--- config.mk ---
export PLATFORM = ihp-sg13g2
export DESIGN_NAME = x9_prog_counter_flat
export DESIGN_NICKNAME = d
export VERILOG_FILES = /design/src/rtl/x9_prog_counter_if.sv /design/src/rtl/x9_prog_counter.sv /design/src/flat_wrapper.sv
export SDC_FILE = /design/constraint.sdc
export NUM_CORES = 1
export LEC_CHECK = 0
export BUFFER_PORTS_ARGS = -buffer_cell sg13g2_buf_2
export CORE_MARGIN = 20
export CORE_UTILIZATION = 50
export CTS_CLUSTER_DIAMETER = 40
export DETAILED_ROUTE_END_ITERATION = 16
export GPL_TIMING_DRIVEN = 0
export HOLD_SLACK_MARGIN = 0.03
export PLACE_DENSITY = 0.84
export SLEW_MARGIN = 20
export SYNTH_ARGS = -nofsm -noshare
export SYNTH_HDL_FRONTEND = slang
export SYNTH_SLANG_ARGS = --single-unit
--- constraint.sdc ---
create_clock -name clk -period 1.87 [get_ports clk]
set_clock_uncertainty 0.15 [all_clocks]
set_input_delay 0.0935 -clock clk [delete_from_list [all_inputs] [get_ports clk]]
set_output_delay 0.0935 -clock clk [all_outputs]
set_load 0.03 [all_outputs]
--- src/rtl/x9_prog_counter_if.sv ---
// x9_prog_counter_if: control strobes, branch operands, LUT write port and
// status for the X9 program counter. The decoder/sequencer drives through the
// master modport; the PC stage receives through the slave modport.
interface x9_prog_counter_if #(
   parameter int PW     = 10,
   parameter int LUT_AW = 5
);
   // program sequencing
   logic              start;
   logic              stall;
   logic              halt_i;
   // branch resolution
   logic              br_abs;
   logic              br_rel;
   logic              one_i;
   logic [LUT_AW-1:0] lut_idx;
   logic [7:0]        rel_off;
   // branch-target LUT write port
   logic              lut_we;
   logic [LUT_AW-1:0] lut_waddr;
   logic [PW-1:0]     lut_wdata;
   // call / return (only acted on when the link feature is built)
   logic              call_i;
   logic              ret_i;
   // status
   logic [PW-1:0]     prog_cnt;
   logic              busy;
   logic              done;

   modport master (
      output start, stall, halt_i,
      output br_abs, br_rel, one_i, lut_idx, rel_off,
      output lut_we, lut_waddr, lut_wdata,
      output call_i, ret_i,
      input  prog_cnt, busy, done
   );

   modport slave (
      input  start, stall, halt_i,
      input  br_abs, br_rel, one_i, lut_idx, rel_off,
      input  lut_we, lut_waddr, lut_wdata,
      input  call_i, ret_i,
      output prog_cnt, busy, done
   );
endinterface

--- src/rtl/x9_prog_counter.sv ---
// x9_prog_counter: instruction-fetch address source and branch resolution for
// the X9 core. IDLE/RUN/DONE sequencer, absolute branches through a
// software-loadable target LUT, relative branches through a signed 8-bit
// offset, all PC arithmetic modulo 2^PW.
// Optional feature macro: X9_CALL_LINK_EN builds a one-entry link register
// for call/return. Without it, call_i/ret_i are ignored.
// PW must be greater than 8 (the relative offset is sign-extended into PW).
module x9_prog_counter #(
   parameter int PW         = 10,
   parameter int LUT_AW     = 5,
   parameter int START_ADDR = 0
) (
   input  logic                  clk,
   input  logic                  rst_n,
   x9_prog_counter_if.slave      pc_if
);

   localparam int            LUT_DEPTH = 2 ** LUT_AW;
   localparam logic [PW-1:0] START_PC  = PW'(START_ADDR);
   localparam logic [PW-1:0] PC_ONE    = PW'(1);

   typedef enum logic [1:0] {
      ST_IDLE = 2'd0,
      ST_RUN  = 2'd1,
      ST_DONE = 2'd2
   } state_t;

   state_t        state_q, state_d;
   logic [PW-1:0] pc_q, pc_d;
   logic          busy_q, done_q;

   logic [PW-1:0] lut_q [LUT_DEPTH];
   logic [PW-1:0] lut_rd;
   logic [PW-1:0] rel_ext;
   logic [PW-1:0] pc_inc;
   logic          abs_taken;
   logic          rel_taken;

   // ------------------------------------------------------------------
   // Branch-target LUT: one register per entry, synchronous write in any
   // state (stall does not block software loading). The read is a plain
   // mux off the registers, so a same-cycle write to the entry being read
   // still returns the old contents.
   // ------------------------------------------------------------------
   for (genvar g = 0; g < LUT_DEPTH; g++) begin : g_lut
      // entry g: cleared on reset, loaded when addressed by the write port
      always_ff @(posedge clk or negedge rst_n) begin
         if (!rst_n) begin
            lut_q[g] <= '0;
         end else if (pc_if.lut_we && (pc_if.lut_waddr == LUT_AW'(g))) begin
            lut_q[g] <= pc_if.lut_wdata;
         end
      end
   end

   assign lut_rd = lut_q[pc_if.lut_idx];

   // ------------------------------------------------------------------
   // Datapath helpers. Additions are PW bits wide and simply drop the
   // carry, which gives the modulo-2^PW wrap in both directions.
   // ------------------------------------------------------------------
   assign rel_ext   = {{(PW-8){pc_if.rel_off[7]}}, pc_if.rel_off};
   assign pc_inc    = pc_q + PC_ONE;
   assign abs_taken = pc_if.br_abs & pc_if.one_i;
   assign rel_taken = pc_if.br_rel & pc_if.one_i;

`ifdef X9_CALL_LINK_EN
   logic [PW-1:0] link_q, link_d;

   // link register: return address captured on call, held otherwise
   always_ff @(posedge clk or negedge rst_n) begin
      if (!rst_n) begin
         link_q <= '0;
      end else begin
         link_q <= link_d;
      end
   end
`else
   // call/ret are accepted on the interface but have no effect in this build
   logic unused_call_ret;
   assign unused_call_ret = &{1'b0, pc_if.call_i, pc_if.ret_i};
`endif

   // ------------------------------------------------------------------
   // Sequencer / PC next-state. Strobes only matter in RUN; start only
   // matters in IDLE and DONE. In RUN the priority is
   // stall > halt > (call > ret) > br_abs > br_rel > increment.
   // ------------------------------------------------------------------
   // next state, next PC and next link from current state and strobes
   always_comb begin
      state_d = state_q;
      pc_d    = pc_q;
`ifdef X9_CALL_LINK_EN
      link_d  = link_q;
`endif
      unique case (state_q)
         ST_IDLE, ST_DONE: begin
            if (pc_if.start) begin
               pc_d    = START_PC;
               state_d = ST_RUN;
            end
         end

         ST_RUN: begin
            if (pc_if.stall) begin
               // hold everything
            end else if (pc_if.halt_i) begin
               // PC keeps the address of the halt instruction
               state_d = ST_DONE;
            end
`ifdef X9_CALL_LINK_EN
            else if (pc_if.call_i) begin
               // calls are unconditional; a nested call overwrites the link
               link_d = pc_inc;
               pc_d   = lut_rd;
            end else if (pc_if.ret_i) begin
               pc_d = link_q;
            end
`endif
            else if (abs_taken) begin
               pc_d = lut_rd;
            end else if (rel_taken) begin
               pc_d = pc_q + rel_ext;
            end else begin
               pc_d = pc_inc;
            end
         end

         default: begin
            state_d = ST_IDLE;
         end
      endcase
   end

   // state and PC registers; reset aborts a running program at once
   always_ff @(posedge clk or negedge rst_n) begin
      if (!rst_n) begin
         state_q <= ST_IDLE;
         pc_q    <= '0;
      end else begin
         state_q <= state_d;
         pc_q    <= pc_d;
      end
   end

   // status flags registered from the next state so they align with it
   always_ff @(posedge clk or negedge rst_n) begin
      if (!rst_n) begin
         busy_q <= 1'b0;
         done_q <= 1'b0;
      end else begin
         busy_q <= (state_d == ST_RUN);
         done_q <= (state_d == ST_DONE);
      end
   end

   assign pc_if.prog_cnt = pc_q;
   assign pc_if.busy     = busy_q;
   assign pc_if.done     = done_q;

endmodule
--- src/flat_wrapper.sv ---
// flat-port wrapper written by rule: the top's interface ports become plain ports
module x9_prog_counter_flat 
#(
   parameter int PW         = 10,
   parameter int LUT_AW     = 5,
   parameter int START_ADDR = 0
)
  (clk, rst_n, pc_if_start, pc_if_stall, pc_if_halt_i, pc_if_br_abs, pc_if_br_rel, pc_if_one_i, pc_if_lut_idx, pc_if_rel_off, pc_if_lut_we, pc_if_lut_waddr, pc_if_lut_wdata, pc_if_call_i, pc_if_ret_i, pc_if_prog_cnt, pc_if_busy, pc_if_done);
  x9_prog_counter_if #(.PW(PW), .LUT_AW(LUT_AW)) pc_if_i ();
  input  logic clk;
  input  logic rst_n;
  input wire logic [$bits(pc_if_i.start)-1:0] pc_if_start;
  input wire logic [$bits(pc_if_i.stall)-1:0] pc_if_stall;
  input wire logic [$bits(pc_if_i.halt_i)-1:0] pc_if_halt_i;
  input wire logic [$bits(pc_if_i.br_abs)-1:0] pc_if_br_abs;
  input wire logic [$bits(pc_if_i.br_rel)-1:0] pc_if_br_rel;
  input wire logic [$bits(pc_if_i.one_i)-1:0] pc_if_one_i;
  input wire logic [$bits(pc_if_i.lut_idx)-1:0] pc_if_lut_idx;
  input wire logic [$bits(pc_if_i.rel_off)-1:0] pc_if_rel_off;
  input wire logic [$bits(pc_if_i.lut_we)-1:0] pc_if_lut_we;
  input wire logic [$bits(pc_if_i.lut_waddr)-1:0] pc_if_lut_waddr;
  input wire logic [$bits(pc_if_i.lut_wdata)-1:0] pc_if_lut_wdata;
  input wire logic [$bits(pc_if_i.call_i)-1:0] pc_if_call_i;
  input wire logic [$bits(pc_if_i.ret_i)-1:0] pc_if_ret_i;
  output wire logic [$bits(pc_if_i.prog_cnt)-1:0] pc_if_prog_cnt;
  output wire logic [$bits(pc_if_i.busy)-1:0] pc_if_busy;
  output wire logic [$bits(pc_if_i.done)-1:0] pc_if_done;
  assign pc_if_i.start = pc_if_start;
  assign pc_if_i.stall = pc_if_stall;
  assign pc_if_i.halt_i = pc_if_halt_i;
  assign pc_if_i.br_abs = pc_if_br_abs;
  assign pc_if_i.br_rel = pc_if_br_rel;
  assign pc_if_i.one_i = pc_if_one_i;
  assign pc_if_i.lut_idx = pc_if_lut_idx;
  assign pc_if_i.rel_off = pc_if_rel_off;
  assign pc_if_i.lut_we = pc_if_lut_we;
  assign pc_if_i.lut_waddr = pc_if_lut_waddr;
  assign pc_if_i.lut_wdata = pc_if_lut_wdata;
  assign pc_if_i.call_i = pc_if_call_i;
  assign pc_if_i.ret_i = pc_if_ret_i;
  assign pc_if_prog_cnt = pc_if_i.prog_cnt;
  assign pc_if_busy = pc_if_i.busy;
  assign pc_if_done = pc_if_i.done;
  x9_prog_counter #(.PW(PW), .LUT_AW(LUT_AW), .START_ADDR(START_ADDR)) u_core (.clk(clk), .rst_n(rst_n), .pc_if(pc_if_i));
endmodule
--- ihp-sg13g2_excerpts/config.mk ---
# Excerpt of ihp-sg13g2/config.mk
# A value set with ?= is a default, which the design's own settings replace.
export DONT_USE_CELLS += \
sg13g2_lgcp_1 \
sg13g2_sighold \
sg13g2_slgcp_1 \
sg13g2_dfrbp_2
export CORE_MARGIN ?= 17.5
export PLACE_DENSITY ?= 0.65
export MIN_ROUTING_LAYER    ?= Metal2
export MAX_ROUTING_LAYER    ?= Metal5
--- ihp-sg13g2_excerpts/tech.lef ---
# Excerpt of ihp-sg13g2/lef/sg13g2_tech.lef
LAYER Metal2
  TYPE ROUTING ;
  DIRECTION VERTICAL ;
  PITCH 0.48 ;
  WIDTH 0.20 ;
END Metal2
LAYER Metal3
  TYPE ROUTING ;
  DIRECTION HORIZONTAL ;
  PITCH 0.42 ;
  WIDTH 0.20 ;
END Metal3
LAYER Metal4
  TYPE ROUTING ;
  DIRECTION VERTICAL ;
  PITCH 0.48 ;
  WIDTH 0.20 ;
END Metal4
LAYER Metal5
  TYPE ROUTING ;
  DIRECTION HORIZONTAL ;
  PITCH 0.42 ;
  WIDTH 0.20 ;
END Metal5
# Excerpt of ihp-sg13g2/lef/sg13g2_stdcell.lef
SITE CoreSite
  CLASS CORE ;
  SIZE 0.48 BY 3.78 ;
END CoreSite
--- ihp-sg13g2_excerpts/setRC.tcl ---
# Excerpt of ihp-sg13g2/setRC.tcl
# Resistance in kohm and capacitance in pF, per um of wire. Final timing uses extracted values instead.
set_layer_rc -layer Metal2 -resistance 2.53519E-03 -capacitance 1.69121E-04
set_layer_rc -layer Metal3 -resistance 1.54329E-03 -capacitance 1.82832E-04
set_layer_rc -layer Metal4 -resistance 6.31424E-04 -capacitance 1.66454E-04
set_layer_rc -layer Metal5 -resistance 6.84051E-04 -capacitance 8.57431E-05
set_wire_rc -signal -resistance 2.07259E-03 -capacitance 1.73072E-04
set_wire_rc -clock -resistance 2.48603E-03 -capacitance 1.44812E-04
--- ihp-sg13g2_excerpts/cells.lib ---
/* Excerpt of the cell library that the flow read, with its values unchanged. Cells: for some kinds
   of gate, the type with the most total area after synthesis (run 1). Some cells of the worst setup
   path after synthesis (run 1) are included. Delay tables are given for some arcs of that path, cut
   to the rows and columns near its slews and loads. Of an arc's conditions, only those that set its
   delay on the path are kept. Other cells, attributes and tables are omitted. */
/* ihp-sg13g2/lib/sg13g2_stdcell_typ_1p20V_25C.lib */
library (sg13g2_stdcell_typ_1p20V_25C) {
  delay_model : table_lookup;
  capacitive_load_unit (1,pf);
  leakage_power_unit : "1pW";
  time_unit : "1ns";
  voltage_unit : "1V";
  input_threshold_pct_fall : 50;
  input_threshold_pct_rise : 50;
  nom_temperature : 25;
  nom_voltage : 1.2;
  output_threshold_pct_fall : 50;
  output_threshold_pct_rise : 50;
  slew_lower_threshold_pct_fall : 20;
  slew_lower_threshold_pct_rise : 20;
  slew_upper_threshold_pct_fall : 80;
  slew_upper_threshold_pct_rise : 80;
  operating_conditions (sg13g2_stdcell_typ_1p20V_25C) {
    process : 1;
    temperature : 25;
    voltage : 1.2;
  }
  lu_table_template (TIMING_DELAY_7x7ds1) {
    variable_1 : input_net_transition;
    variable_2 : total_output_net_capacitance;
  }
  cell (sg13g2_a221oi_1) {
    area : 14.5152;
    pin (Y) {
      direction : "output";
      function : "!((A1*A2)+(B1*B2)+C1)";
      timing () {
        related_pin : "A1";
        timing_sense : negative_unate;
        timing_type : combinational;
        when : "(A2 * B1 * !B2 * !C1)";
        cell_rise (TIMING_DELAY_7x7ds1) {
          index_1 ("0.0186, 0.0966");
          index_2 ("0.001, 0.0234, 0.039");
          values ( \
            "0.10679, 0.30735, 0.444921", \
            "0.135137, 0.3378, 0.475713" \
          );
        }
      }
    }
    pin (A1) {
      direction : "input";
      capacitance : 0.00296655;
    }
    pin (A2) {
      direction : "input";
      capacitance : 0.00300247;
    }
    pin (B1) {
      direction : "input";
      capacitance : 0.00292453;
    }
    pin (B2) {
      direction : "input";
      capacitance : 0.00302059;
    }
    pin (C1) {
      direction : "input";
      capacitance : 0.0028559;
    }
  }
  cell (sg13g2_and3_1) {
    area : 12.7008;
    pin (X) {
      direction : "output";
      function : "(A*B*C)";
      timing () {
        related_pin : "C";
        timing_sense : positive_unate;
        timing_type : combinational;
        cell_fall (TIMING_DELAY_7x7ds1) {
          index_1 ("0.0186, 0.0966");
          index_2 ("0.001, 0.0234");
          values ( \
            "0.0691248, 0.127808", \
            "0.107598, 0.167" \
          );
        }
      }
    }
    pin (A) {
      direction : "input";
      capacitance : 0.00253572;
    }
    pin (B) {
      direction : "input";
      capacitance : 0.00251441;
    }
    pin (C) {
      direction : "input";
      capacitance : 0.00252248;
    }
  }
  cell (sg13g2_buf_1) {
    area : 7.2576;
    cell_leakage_power : 110.317;
    pin (X) {
      direction : "output";
      function : "A";
    }
    pin (A) {
      direction : "input";
      capacitance : 0.00226339;
    }
  }
  cell (sg13g2_buf_4) {
    area : 14.5152;
    pin (X) {
      direction : "output";
      function : "A";
      timing () {
        related_pin : "A";
        timing_sense : positive_unate;
        timing_type : combinational;
        cell_fall (TIMING_DELAY_7x7ds1) {
          index_1 ("0.0186, 0.0966");
          index_2 ("0.001, 0.0936");
          values ( \
            "0.0624446, 0.126646", \
            "0.0998451, 0.165055" \
          );
        }
      }
    }
    pin (A) {
      direction : "input";
      capacitance : 0.00370215;
    }
  }
  cell (sg13g2_dfrbpq_1) {
    area : 48.9888;
    cell_leakage_power : 510.516;
    pin (Q) {
      direction : "output";
      function : "IQ";
      timing () {
        related_pin : "CLK";
        timing_sense : non_unate;
        timing_type : rising_edge;
        cell_fall (TIMING_DELAY_7x7ds1) {
          index_1 ("0.0186, 0.0966, 0.174");
          index_2 ("0.001, 0.0234, 0.039");
          values ( \
            "0.154285, 0.209118, 0.243731", \
            "0.191894, 0.246853, 0.281603", \
            "0.217177, 0.272107, 0.306819" \
          );
        }
      }
    }
    pin (CLK) {
      direction : "input";
      capacitance : 0.00276968;
    }
    pin (D) {
      direction : "input";
      capacitance : 0.00141962;
    }
    pin (RESET_B) {
      direction : "input";
      capacitance : 0.00508666;
    }
    ff (IQ,IQN) {
      clear : "RESET_B'";
      clocked_on : "CLK";
      next_state : "D";
    }
  }
  cell (sg13g2_mux2_1) {
    area : 18.144;
    cell_leakage_power : 246.339;
    pin (X) {
      direction : "output";
      function : "(!S*A0)+(S*A1)";
    }
    pin (A0) {
      direction : "input";
      capacitance : 0.00278055;
    }
    pin (A1) {
      direction : "input";
      capacitance : 0.00288461;
    }
    pin (S) {
      direction : "input";
      capacitance : 0.00505031;
    }
  }
  cell (sg13g2_nand3_1) {
    area : 9.072;
    pin (Y) {
      direction : "output";
      function : "!(A*B*C)";
      timing () {
        related_pin : "A";
        timing_sense : negative_unate;
        timing_type : combinational;
        cell_fall (TIMING_DELAY_7x7ds1) {
          index_1 ("0.0186, 0.0966");
          index_2 ("0.001, 0.0234");
          values ( \
            "0.0439296, 0.180243", \
            "0.0694206, 0.217081" \
          );
        }
      }
    }
    pin (A) {
      direction : "input";
      capacitance : 0.00287977;
    }
    pin (B) {
      direction : "input";
      capacitance : 0.00300949;
    }
    pin (C) {
      direction : "input";
      capacitance : 0.00297917;
    }
  }
  cell (sg13g2_nor2_1) {
    area : 7.2576;
    cell_leakage_power : 82.9235;
    pin (Y) {
      direction : "output";
      function : "!(A+B)";
    }
    pin (A) {
      direction : "input";
      capacitance : 0.00304068;
    }
    pin (B) {
      direction : "input";
      capacitance : 0.00291906;
    }
  }
  cell (sg13g2_nor3_2) {
    area : 16.3296;
    pin (Y) {
      direction : "output";
      function : "!(A+B+C)";
      timing () {
        related_pin : "B";
        timing_sense : negative_unate;
        timing_type : combinational;
        cell_fall (TIMING_DELAY_7x7ds1) {
          index_1 ("0.174, 0.3294");
          index_2 ("0.001, 0.0468");
          values ( \
            "0.0680966, 0.161696", \
            "0.0881933, 0.215769" \
          );
        }
      }
    }
    pin (A) {
      direction : "input";
      capacitance : 0.00575969;
    }
    pin (B) {
      direction : "input";
      capacitance : 0.0057518;
    }
    pin (C) {
      direction : "input";
      capacitance : 0.00557185;
    }
  }
  cell (sg13g2_or3_1) {
    area : 12.7008;
    pin (X) {
      direction : "output";
      function : "(A+B+C)";
      timing () {
        related_pin : "B";
        timing_sense : positive_unate;
        timing_type : combinational;
        cell_rise (TIMING_DELAY_7x7ds1) {
          index_1 ("0.0186, 0.0966, 0.174");
          index_2 ("0.001, 0.0234");
          values ( \
            "0.0619402, 0.128653", \
            "0.100845, 0.168181", \
            "0.126526, 0.195142" \
          );
        }
      }
    }
    pin (A) {
      direction : "input";
      capacitance : 0.00259423;
    }
    pin (B) {
      direction : "input";
      capacitance : 0.00252763;
    }
    pin (C) {
      direction : "input";
      capacitance : 0.00240308;
    }
  }
}
After elaboration in Yosys (flattened, before gate mapping):

Cells that the tools add are included.

* add/subtract/negate cells: 2
* order comparisons: 1
* eq/ne operators: 38
* mux-type cells: 13
* bitwise gates (word level): 3
* reduce and logical (&&, ||, !) cells: 37

Operator list (number)
* $eq A5 B5 Y1 const B: 16
* $mux W10: 7
* $bmux W10 S5: 1
* $eq A5 B4 Y1 const B: 8
* $logic_and A1 B1 Y1: 32
* $eq A5 B3 Y1 const B: 4
* $pmux W10 S2: 1
* $add A10 B1 Y10 const B: 1
* $add A10 B10 Y10: 1
* $eq A5 B2 Y1 const B: 2
* $ge A6 B6 Y1 const B: 1
* $mux W2: 3
* $ne A2 B2 Y1 const B: 3
* $not A5 Y6: 1
* $eq A5 B1 Y1 const B: 1
* $logic_not A5 Y1: 1
* $eq A2 B1 Y1 const B: 2
* $eq A2 B2 Y1 const B: 2
* $pmux W2 S2: 1
* $reduce_and A4 Y1: 1
* $and A1 B1 Y1: 2
* $logic_not A2 Y1: 1
* $reduce_bool A2 Y1: 1
* $reduce_or A2 Y1: 1

* flip-flop bits (word level): 334
* output and inout port bits: 12

Longest topological paths before layout:

Gate-level depths: netlist (run 1).

* word-level depth: 8
* gate-level depth with buffers: 15

Least setup slack after synthesis (run 1):

No wires, ideal clock.

* path kind: flip-flop to flip-flop
* start: register u_core.pc_q[0] (netlist: u_core.pc_if.prog_cnt[0])
* end: register u_core.pc_q[7] (netlist: u_core.pc_if.prog_cnt[7])
* setup time: 126 ps
* data arrival time: 1780 ps
* required time: 1594 ps
* slack: -186 ps
* stages on the path, launching flop included: 15
* buffers on the path: 4
* clock period less this slack: 2056 ps
* cells stage by stage: dfrbpq_1 -> buf_2 -> a21o_1 -> a221oi_1 -> nor3_2 -> or3_1 -> buf_4 -> and3_1 -> buf_4 -> or2_1 -> buf_4 -> a21o_1 -> a221oi_1 -> or3_1 -> nand3_1

* longest elaborated chain between the ends: 6
* elaborated cells on any way between the ends: 7

RTL lines
* start: declaration: RTL line x9_prog_counter.sv:29 `logic [PW-1:0] pc_q, pc_d;`
* start signal: assignment: RTL line x9_prog_counter.sv:142 `pc_q <= pc_d;`
* $add A10 B1 Y10 or $add A10 B10 Y10 (tied branches): RTL line x9_prog_counter.sv:63, x9_prog_counter.sv:123
* $mux W10 (*): RTL line x9_prog_counter.sv:122 `end else if (rel_taken) begin`
* $mux W10 (*): RTL line x9_prog_counter.sv:120 `else if (abs_taken) begin`
* $mux W10 (*): RTL line x9_prog_counter.sv:107 `end else if (pc_if.halt_i) begin`
* $mux W10 (*): RTL line x9_prog_counter.sv:105 `if (pc_if.stall) begin`
* $pmux W10 S2 (*): RTL line x9_prog_counter.sv:96 `unique case (state_q)`

Every way passes the cells marked *; elsewhere a longest branch is shown, timed or not. The select of a mux whose other input is x is not followed.
A chain may end at the register's enable or synchronous reset.

Worst setup path after layout (run 1):

Ends and elaborated chain as after synthesis.

Cells and area after synthesis (run 1), for the excerpt's cell types:

Instances and area
* dfrbpq_1: number 332, total area 16264.3 um2
* mux2_1: number 330, total area 5987.5 um2
* buf_1: number 107, total area 776.6 um2
* nor2_1: number 41, total area 297.6 um2
* nand3_1: number 12, total area 108.9 um2
* or3_1: number 6, total area 76.2 um2
* a221oi_1: number 5, total area 72.6 um2
* buf_4: number 4, total area 58.1 um2
* and3_1: number 4, total area 50.8 um2
* nor3_2: number 1, total area 16.3 um2
* other types (23): number 254, total area 5181.5 um2
* all cells: number 1096, total area 28890.3 um2

Slew, load and delay along the worst setup path after synthesis (run 1):

No wires, ideal clock.

* path kind: flip-flop to flip-flop
* launch clock arrival: 0.0000 ns

Arcs
* dfrbpq_1: pins CLK to Q, edge in and out rise to fall, slew at the input 0.0000 ns, fanout 2, output load 0.0326 pF, cell delay 0.2205 ns, output arrival 0.2205 ns
* buf_2: pins A to X, edge in and out fall to fall, slew at the input 0.1060 ns, fanout 8, output load 0.0222 pF, cell delay 0.1295 ns, output arrival 0.3499 ns
* a21o_1: pins A2 to X, edge in and out fall to fall, slew at the input 0.0486 ns, fanout 3, output load 0.0088 pF, cell delay 0.1351 ns, output arrival 0.4850 ns
* a221oi_1: pins B1 to Y, edge in and out fall to rise, slew at the input 0.0463 ns, fanout 3, output load 0.0115 pF, cell delay 0.1998 ns, output arrival 0.6848 ns
* nor3_2: pins B to Y, edge in and out rise to fall, slew at the input 0.2117 ns, fanout 4, output load 0.0112 pF, cell delay 0.0956 ns, output arrival 0.7804 ns
* or3_1: pins C to X, edge in and out fall to fall, slew at the input 0.0641 ns, fanout 1, output load 0.0036 pF, cell delay 0.1379 ns, output arrival 0.9183 ns
* buf_4: pins A to X, edge in and out fall to fall, slew at the input 0.0362 ns, fanout 7, output load 0.0229 pF, cell delay 0.0862 ns, output arrival 1.0044 ns
* and3_1: pins C to X, edge in and out fall to fall, slew at the input 0.0329 ns, fanout 1, output load 0.0036 pF, cell delay 0.0828 ns, output arrival 1.0873 ns
* buf_4: pins A to X, edge in and out fall to fall, slew at the input 0.0271 ns, fanout 5, output load 0.0165 pF, cell delay 0.0773 ns, output arrival 1.1646 ns
* or2_1: pins A to X, edge in and out fall to fall, slew at the input 0.0280 ns, fanout 1, output load 0.0036 pF, cell delay 0.1036 ns, output arrival 1.2682 ns
* buf_4: pins A to X, edge in and out fall to fall, slew at the input 0.0304 ns, fanout 4, output load 0.0110 pF, cell delay 0.0751 ns, output arrival 1.3433 ns
* a21o_1: pins A2 to X, edge in and out fall to fall, slew at the input 0.0241 ns, fanout 1, output load 0.0030 pF, cell delay 0.1085 ns, output arrival 1.4518 ns
* a221oi_1: pins A1 to Y, edge in and out fall to rise, slew at the input 0.0283 ns, fanout 2, output load 0.0061 pF, cell delay 0.1560 ns, output arrival 1.6077 ns
* or3_1: pins B to X, edge in and out rise to rise, slew at the input 0.1450 ns, fanout 1, output load 0.0029 pF, cell delay 0.1227 ns, output arrival 1.7305 ns
* nand3_1: pins A to Y, edge in and out rise to fall, slew at the input 0.0279 ns, fanout 1, output load 0.0014 pF, cell delay 0.0496 ns, output arrival 1.7801 ns

* data arrival time: 1.7801 ns
* required time: 1.5936 ns
* slack: -0.1864 ns

==> flow_summary.json, run 1 <==
{
  "outcome": "complete, but fails checks",
  "violations": "negative setup slack",
  "grt_pass1_vias": 11300,
  "dpl-instance-area_um2": 30300,
  "vias": 11000,
  "antenna_found_initial": 0,
  "syn_nets": 1135,
  "worstHoldPathType": "in2reg",
  "placedCellCount": 1275,
  "grt_max_degree": 9,
  "synth-seq-cells": 332,
  "cts_tree": "done",
  "final.min_clock_period_ns": 2.03,
  "io_buffer_count": 27,
  "max_slew_margin": 0.801,
  "finish.instance_area_um2": 34000,
  "fin_ws_ns": -0.157,
  "layout.nets": 1418,
  "drcViolationCount": 0,
  "clk_latency_ns": 0.34,
  "gp_congestion": 0.474,
  "die_area_um2": 78600,
  "htreeDepth": 3,
  "cp-end-kind": "flip-flop",
  "n_antenna_cell": 0,
  "clock_sinks": 332,
  "fin_crit_sh": 1.08,
  "rows": 62,
  "drive_gt1_frac": 0.110,
  "ant_nets": 0,
  "syn_inst": 1096,
  "p_leak_nw": 1700,
  "firstDrtPassIters": 5,
  "drv_slew": 0,
  "cts_buffers": 60,
  "irDropWorstVdd_mv": 8.93,
  "dp_slack_ns": -1.01,
  "synth_top_area_frac": 0.563,
  "cts_buffer_depth": 3,
  "synthDistinctLibCells": 33,
  "wl_um": 68000,
  "pin_count": 51,
  "critPathKind": "reg2reg",
  "wl_per_cell_um": 48.2,
  "cpPeakStageDelay_ns": 0.22,
  "fanout_violations": 0,
  "hold_viol_final": 0,
  "rsz0062_at_grt": "true",
  "final_cells": 1412,
  "total_power_mw": 22.0,
  "cp_max_fo": 7,
  "dp_hpwl_um": 49400,
  "crit_path_top_delay_cell": "a221oi_1",
  "overflow": 0,
  "grt_pass1_wl_um": 96700,
  "timing.max_cap.violations": 0,
  "p_per_area_nw_per_um2": 646,
  "syn_area_um2": 28900,
  "cts_root_buf": "buf_8",
  "whs_ns": 0.0318,
  "die_x_um": 280,
  "clk_pin_slew_ns": 0.03,
  "vias_per_cell": 7.79,
  "grt_use_total": 0.112,
  "ys_top_cells_by_area": "dfrbpq_1, mux2_1, mux4_1, buf_1, nor2_1",
  "crit_chain": "a21o_1 > a221oi_1 > nor3_2 > buf_2 > nor4_2 > nor4_2 > or2_1 > a21o_1 > a221oi_1 > buf_1 > o21ai_1 > nand3_1",
  "worstPathArrival_ns": 2.09,
  "setup_viol": 5,
  "avgSynthCellArea_um2": 26.4,
  "worstMarginPinSlew_ns": 0.500,
  "drt_iter0_drc": 897,
  "synth_top_cell_by_area": "dfrbpq_1",
  "taps": 0,
  "worst_setup_path_start_kind": "flip-flop",
  "ys_seq_area_frac": 0.563,
  "syn_to_final_growth_pct": 17.8,
  "synth_warnings": 1,
  "fmax_ghz": 0.493,
  "die_h_um": 280,
  "core_region_area_um2": 56200,
  "start_util": 0.514,
  "synth_ff_type": "dfrbpq_1",
  "worstPathRequired_ns": 1.93
}
cells in the final DEF, fill, tap and decap left out, drive strengths merged, types with 17 or more instances in the layout:
master / netlist / layout
buf: 116 / 387
dfrbpq: 332 / 332
dlygate4sd3: 0 / 23
inv: 6 / 28
mux2: 330 / 330
mux4: 97 / 97
nand2: 32 / 32
nand2b: 17 / 17
nor2: 42 / 42
o21ai: 24 / 24
cells in the mapped netlist (2+ instances only):
cell type	instances
inv_1	6
xnor2_1	6
or2_1	5
nand3_1	12
buf_1	107
nor4_1	4
nand2b_1	17
and2_1	6
nand3b_1	4
mux4_1	97
mux2_1	330
and3_1	4
nor2b_1	8
nand4_1	2
o21ai_1	24
a221oi_1	5
a21oi_1	12
nor3_1	6
or3_1	6
a21o_1	4
a21oi_2	2
nand2_1	32
a22oi_1	10
buf_4	4
buf_2	4
dfrbpq_1	332
nor2_1	41
repair_timing:
action,4_1_cts,5_1_grt
setup buffers,19,3
setup endpoints to repair,6,7
gates resized for setup,18,14
hold buffers,23,0
pin swaps,12,16
hold endpoints to repair,86,0
path summary, 6_finish.rpt:
check                                    startpoint                        to  slack (ns)  cells after the start
min                                pc_if_rel_off[7]  u_core.pc_if.prog_cnt[8]        0.03                      5
min reg2reg                       u_core.lut_q[290]         u_core.lut_q[290]        0.16                      1
max in group asynchronous                     rst_n         u_core.lut_q[109]        0.70                      5
max reg2reg                u_core.pc_if.prog_cnt[0]  u_core.pc_if.prog_cnt[7]       -0.16                     12
min in group asynchronous                     rst_n          u_core.lut_q[96]        0.18                      3
max                        u_core.pc_if.prog_cnt[0]  u_core.pc_if.prog_cnt[7]       -0.16                     12
registers in the layout, indices dropped and copies added, names as in the netlist:
register and count:
u_core.lut_q 320, u_core.pc_if.prog_cnt 10, u_core.pc_if.done 1, u_core.state_q 1
metrics by stage:
step           setup TNS (ns)  utilization
2_1_floorplan          -0.274            -
3_3_place_gp          -798.41        0.518
3_5_place_dp            -6.78        0.538
4_1_cts                -0.292        0.604
5_1_grt                -0.878        0.605
6_report               -0.385        0.605
worst max-delay path: cells and delay by family (launching register included):
family | cells | cell delay, ns
compound gates | 5 | 0.76
buf+inv | 2 | 0.23
flops | 1 | 0.20
simple gates | 5 | 0.55
area by class of cell:
| cell class | count | area (µm²) |
|---|---|---|
| Inverter | 6 | 32.7 |
| Buffer | 113 | 867 |
| Fill cell | 2447 | 22200 |
| Clock buffer | 73 | 3010 |
| Multi-Input combinational cell | 642 | 11800 |
| Timing Repair Buffer | 224 | 1930 |
| Sequential cell | 332 | 16300 |
| Clock inverter | 22 | 163 |
cells by family after synthesis:
family                 after synthesis  synth area share
multiplexers                       427             0.335
flip-flops                         332             0.563
AND/OR/NAND/NOR                    152            0.0464
buffers and inverters              122            0.0321
AO/OA/AOI/OAI                       57            0.0203
XOR/XNOR                             6           0.00301
metal layers:
metal   routed length [µm]  global-route usage  vias up  part of all wire
Metal5                 830             0.00468        -             0.012
Metal4                3450             0.00669       27             0.051
Metal3               30800               0.181      449              0.45
Metal2               33000               0.263     5521              0.48
Metal1                   -                   -     5006                 -
power breakdown:
group / internal, mW / total, mW / switching, mW
logic: 1.39 / 2.40 / 1.01
clock network: 5.16 / 7.57 / 2.42
registers: 11.4 / 12.0 / 0.554
(Power assumes the default switching activity.)
==> inputs of run 2 (changes only) <==
TNS_END_PERCENT = 1   (was not set)
==> flow_summary.json, run 2 (synthesis results as in run 1) <==
{
  "final_cells": 1411,
  "cts_root_buf": "buf_8",
  "vias_per_cell": 7.85,
  "timing.max_cap.violations": 0,
  "start_util": 0.514,
  "drv_slew": 0,
  "p_sw_mw": 3.99,
  "cp_num_buf_inv": 2,
  "irDropWorstVdd_mv": 8.96,
  "firstDrtPassIters": 6,
  "cts_buffers": 60,
  "clock_sinks": 332,
  "cp_top_family": "compound AO/OA/AOI/OAI gates",
  "clk_latency_ns": 0.34,
  "grt_pass1_vias": 11300,
  "wl_per_cell_um": 48.1,
  "worstMarginPinSlew_ns": 0.513,
  "cp_max_fo": 7,
  "tns_ns": -0.400,
  "fmax_ghz": 0.497,
  "cp-end-kind": "flip-flop",
  "drt_iter0_drc": 901,
  "top_register": "u_core.lut_q",
  "critPathKind": "reg2reg",
  "cpPeakStageDelay_ns": 0.22,
  "io_buffer_count": 27,
  "antenna_found_initial": 0,
  "die_x_um": 280,
  "die_area_um2": 78600,
  "rows": 62,
  "worstPathArrival_ns": 2.08,
  "p_leak_nw": 1700,
  "final_core_util": 0.604,
  "hold_viol_final": 0,
  "fanout_violations": 0,
  "num-fill-cells": 2443,
  "cts_tree": "done",
  "taps": 0,
  "drcViolationCount": 0,
  "reg2reg_depth": 12,
  "clk_pin_slew_ns": 0.03,
  "grt_use_total": 0.112,
  "mostFrequentLayoutCells": "mux2_1, dfrbpq_1, buf_1",
  "p_per_area_nw_per_um2": 647,
  "setup_viol": 5,
  "violations": "negative setup slack",
  "reg2reg_from": "u_core.pc_if.prog_cnt[0]",
  "worstHoldPathType": "in2reg",
  "placedCellCount": 1275,
  "dp_hpwl_um": 49400,
  "layout.nets": 1417,
  "cp.depth": 12,
  "fin_ws_ns": -0.141,
  "dp_slack_ns": -1.01,
  "pwr-share-clk": 0.345,
  "ant_nets": 0,
  "rsz0062_at_grt": "true",
  "die_h_um": 280,
  "p_sw_frac": 0.181,
  "largest_register_ffs": 320,
  "max_slew_margin": 0.795,
  "pin_count": 51,
  "htreeDepth": 3,
  "core_region_area_um2": 56200,
  "total_power_mw": 22.0,
  "fin_crit_sh": 1.08,
  "vias": 11100,
  "layout.cells.most_common": "mux2_1",
  "cts_buffer_depth": 3,
  "final.min_clock_period_ns": 2.01,
  "grt_max_degree": 9,
  "outcome": "complete, but fails checks",
  "worstPathRequired_ns": 1.93,
  "critPathLaunch": "u_core.pc_if.prog_cnt[0]",
  "crit_end": "u_core.pc_if.prog_cnt[7]",
  "power.internal_mw": 18.0,
  "drive_gt1_frac": 0.106,
  "worst_setup_path_start_kind": "flip-flop",
  "syn_to_final_growth_pct": 17.7,
  "crit_chain": "a21o_1 > a221oi_1 > nor3_2 > buf_2 > nor4_2 > nor4_2 > or2_1 > a21o_1 > a221oi_1 > buf_1 > o21ai_1 > nand3_1",
  "gp_congestion": 0.474,
  "wl_um": 67900,
  "regToRegSetupSlack_ns": -0.14,
  "reg2reg_to": "u_core.pc_if.prog_cnt[7]",
  "crit_path_top_delay_cell": "a221oi_1",
  "n_antenna_cell": 0,
  "grt_pass1_wl_um": 96700,
  "seqPwrFrac": 0.546,
  "overflow": 0,
  "pwr-share-comb": 0.110
}
## run 2: how the worst min path moves through the flow
stage	start	endpoint	cells after the start	slack (ns)
2_1_floorplan	rst_n	u_core.lut_q[0]	0	0.04
3_3_place_gp	pc_if_start	u_core.state_q[0]	3	0.15
6_report	pc_if_rel_off[7]	u_core.pc_if.prog_cnt[8]	5	0.05
3_5_place_dp	pc_if_start	u_core.state_q[0]	3	0.16
4_1_cts	pc_if_rel_off[7]	u_core.pc_if.prog_cnt[8]	5	0.03
5_1_grt	pc_if_rel_off[7]	u_core.pc_if.prog_cnt[7]	5	0.06
## run 2: layer usage
layer	track usage	share of wire	vias up	routed length [µm]
Metal5	0.00468	0.014	-	922
Metal4	0.00406	0.058	40	3930
Metal3	0.181	0.45	499	30600
Metal2	0.266	0.48	5530	32400
Metal1	-	-	5010	-
## run 2: cell type report
cell class	instances	area (µm²)	share of cell area
inverter	6	32.7	0.000961
clock inverter	22	163	0.00480
timing repair buffer	223	1910	0.0561
buffer	113	867	0.0255
sequential	332	16300	0.479
clock buffer	73	3010	0.0884
multi-input combinational	642	11800	0.346
## run 2: power groups by stage
stage | combinational, mW | clock, mW | sequential (mW)
2_1_floorplan | 1.62 | 0 | 11.9
4_1_cts | 2.38 | 7.52 | 12.0
6_report | 2.41 | 7.58 | 12.0
5_1_grt | 2.55 | 7.77 | 12.1
3_3_place_gp | 2.11 | 0 | 12.1
3_5_place_dp | 2.26 | 0 | 12.0
## run 2: worst min-delay path, stage by stage
cell and delay (ns):
buf_2 0.06, nor2_1 0.06, a21oi_2 0.09, a21o_1 0.11
nand3_1 0.07
## run 2: metrics by stage
step	cell area [µm²]	hold slack [ns]
3_5_place_dp	30300	0.158
6_report	34000	0.0451
5_1_grt	34000	0.0573
3_3_place_gp	29200	0.147
2_1_floorplan	28900	0.0405
4_1_cts	33900	0.0304
## run 2: what timing repair did
item / 4_1_cts / 5_1_grt
setup endpoints to repair: 6 / 7
pin swaps: 10 / 12
hold endpoints to repair: 86 / 0
setup buffers: 16 / 5
hold buffers: 23 / 0
resized for setup: 15 / 10
==> inputs of run 3 (changes only) <==
ABC_AREA = 1   (was not set)
PLACE_DENSITY = 0.81   (was 0.84)
clock period = 2.5 ns   (was 1.87 ns; I/O delays follow)
==> flow_summary.json, run 3 <==
{
  "outcome": "complete, but fails checks",
  "rsz0062_at_grt": "false",
  "fin_ws_ns": -0.105,
  "fin_crit_sh": 1.04,
  "drcViolationCount": 0,
  "worstPathRequired_ns": 2.62,
  "cp_max_fo": 8,
  "crit_path_top_delay_cell": "buf_1",
  "multi_input_area_um2": 11400,
  "wl_per_cell_um": 43.6,
  "dp_hpwl_um": 74700,
  "top_register": "u_core.lut_q",
  "rows": 63,
  "synth_top_cell_by_area": "dfrbpq_1",
  "cts_root_buf": "buf_8",
  "final.min_clock_period_ns": 2.60,
  "syn_area_um2": 29500,
  "seq_area_um2": 16300,
  "ant_nets": 0,
  "holdPathStages": 6,
  "vias_per_cell": 7.72,
  "largest_register_ffs": 320,
  "gp_congestion": 0.589,
  "ys_seq_area_frac": 0.551,
  "grt_pass1_wl_um": 143000,
  "hold_viol_final": 0,
  "start_util": 0.511,
  "vias": 18100,
  "fmax_ghz": 0.384,
  "firstDrtPassIters": 5,
  "drt_iter0_drc": 2098,
  "timing.max_cap.violations": 0,
  "layout.nets": 2335,
  "reg2reg_depth": 21,
  "synth_top_cells_by_count": "o21ai_1, nand2_1, dfrbpq_1",
  "synth_ff_type": "dfrbpq_1",
  "crit_top_cell": "buf_1",
  "clk_pin_slew_ns": 0.02,
  "taps": 0,
  "die_area_um2": 80000,
  "grt_use_total": 0.164,
  "syn_nets": 1963,
  "dpl-instance-area_um2": 31500,
  "n_antenna_cell": 0,
  "worstHoldPathType": "in2reg",
  "die_x_um": 283,
  "drv_slew": 0,
  "setup_viol": 1,
  "synth-seq-cells": 332,
  "cts_tree": "done",
  "core_region_area_um2": 57700,
  "crit_chain": "buf_2 > inv_1 > buf_1 > buf_2 > buf_1 > buf_1 > buf_1 > buf_1 > nand3_1 > nand3_1 > nand3_1 > a21oi_1 > nand2b_1 > o21ai_1",
  "num-fill-cells": 2702,
  "syn_to_final_growth_pct": 23.0,
  "cp-end-kind": "flip-flop",
  "wl_um": 102000,
  "pin_count": 51,
  "layout.cells.most_common": "o21ai_1",
  "irDropWorstVdd_mv": 18.0,
  "synth_warnings": 1,
  "clk_latency_ns": 0.40,
  "avgSynthCellArea_um2": 15.3,
  "cpPeakStageDelay_ns": 0.37,
  "antenna_found_initial": 0,
  "finish.instance_area_um2": 36300,
  "cts_buffers": 79,
  "io_buffer_count": 44,
  "p_leak_nw": 1650,
  "fanout_violations": 1,
  "drive_gt1_frac": 0.0791,
  "worst_setup_path_start_kind": "input port",
  "overflow": 0,
  "critPathKind": "in2reg",
  "synthDistinctLibCells": 26,
  "worstPathArrival_ns": 2.73,
  "syn_inst": 1924,
  "worstMarginPinSlew_ns": 0.467,
  "ys_top_cells_by_area": "dfrbpq_1, o21ai_1, nand2_1, nand3_1, buf_1",
  "synth_top_area_frac": 0.551,
  "violations": "max-fanout violations, negative setup slack",
  "yosysMostFrequentCell": "o21ai_1",
  "die_h_um": 283,
  "htreeDepth": 4,
  "dp_slack_ns": -0.348,
  "p_per_area_nw_per_um2": 505,
  "clock_sinks": 332,
  "cts_buffer_depth": 3,
  "post-cts-setup-buffers": 0,
  "grt_max_degree": 17,
  "grt_pass1_vias": 16800,
  "mostFrequentLayoutCells": "o21ai_1, nand2_1, buf_1",
  "max_slew_margin": 0.814
}
run 3: cell types whose count changed after synthesis, sizes merged, moves of 67 or more:
cell	change
mux4	-97
mux2	-328
nand3	+122
a21oi	+112
nand2	+387
nand2b	+67
o21ai	+412
inv	+99
run 3: power by group:
part	internal (mW)	total, mW	switching [mW]
combinational	0.658	1.88	1.22
sequential	8.52	8.92	0.395
clock	5.34	7.51	2.17
total	14.5	18.3	3.79
run 3: timing repair:
item                                    4_1_cts  5_1_grt
hold endpoints to repair                     61        0
gates resized for setup                       1        3
hold buffers                                 25        0
pin swaps                                     0        0
endpoints found under the setup margin        1        2
run 3: cell families after synthesis:
family          Yosys count  synth area share
simple gates            710             0.193
compound gates          597             0.188
flops                   332             0.551
buf+inv                 271            0.0604
xor+xnor                 12           0.00591
mux                       2           0.00123
run 3: layout make-up:
class                      instances  share of cell area
sequential                       332               0.448
multi-input combinational       1321               0.316
clock buffer                      97               0.114
timing repair buffer             291              0.0669
buffer                           166              0.0333
inverter                         105              0.0158
clock inverter                    28             0.00580
run 3: final timing paths:
check | endpoint | slack [ns] | start
setup reg to reg | u_core.pc_if.prog_cnt[9] | 0.28 | u_core.pc_if.prog_cnt[0]
setup / recovery | u_core.pc_if.prog_cnt[2] | -0.10 | pc_if_lut_idx[0]
max in group asynchronous | u_core.lut_q[47] | 1.32 | rst_n
min in group asynchronous | u_core.pc_if.prog_cnt[6] | 0.21 | rst_n
hold reg to reg | u_core.lut_q[250] | 0.14 | u_core.lut_q[250]
hold / removal | u_core.pc_if.prog_cnt[6] | 0.07 | pc_if_rel_off[6]
run 3: layer usage:
| metal | track usage | routed length (µm) | up-vias |
|---|---|---|---|
| Metal2 | 0.350 | 36900 | 8217 |
| Metal3 | 0.240 | 41200 | 2078 |
| Metal4 | 0.0665 | 20100 | 290 |
| Metal5 | 0.0154 | 3780 | - |
| Metal1 | - | - | 7491 |
run 3: per-stage QoR:
step | utilization | cells | power, mW | TNS, ns | hold WS, ns
after detailed placement | 0.546 | 2190 | 10.6 | -1.99 | 0.129
after CTS | 0.628 | 2340 | 18.1 | 0 | 0.0354
after global routing | 0.628 | 2340 | 18.6 | 0 | 0.0647
after floorplan | - | 1924 | 9.88 | 0 | 0.0561
after global placement | 0.518 | 1968 | 10.5 | -629.18 | 0.125
final | 0.628 | 2340 | 18.3 | -0.105 | 0.0666
run 3: critical path: cells and delay by family:
kind / cells / cell delay [ns]
compound gates: 2 / 0.23
buf+inv: 8 / 1.64
simple gates: 4 / 0.70
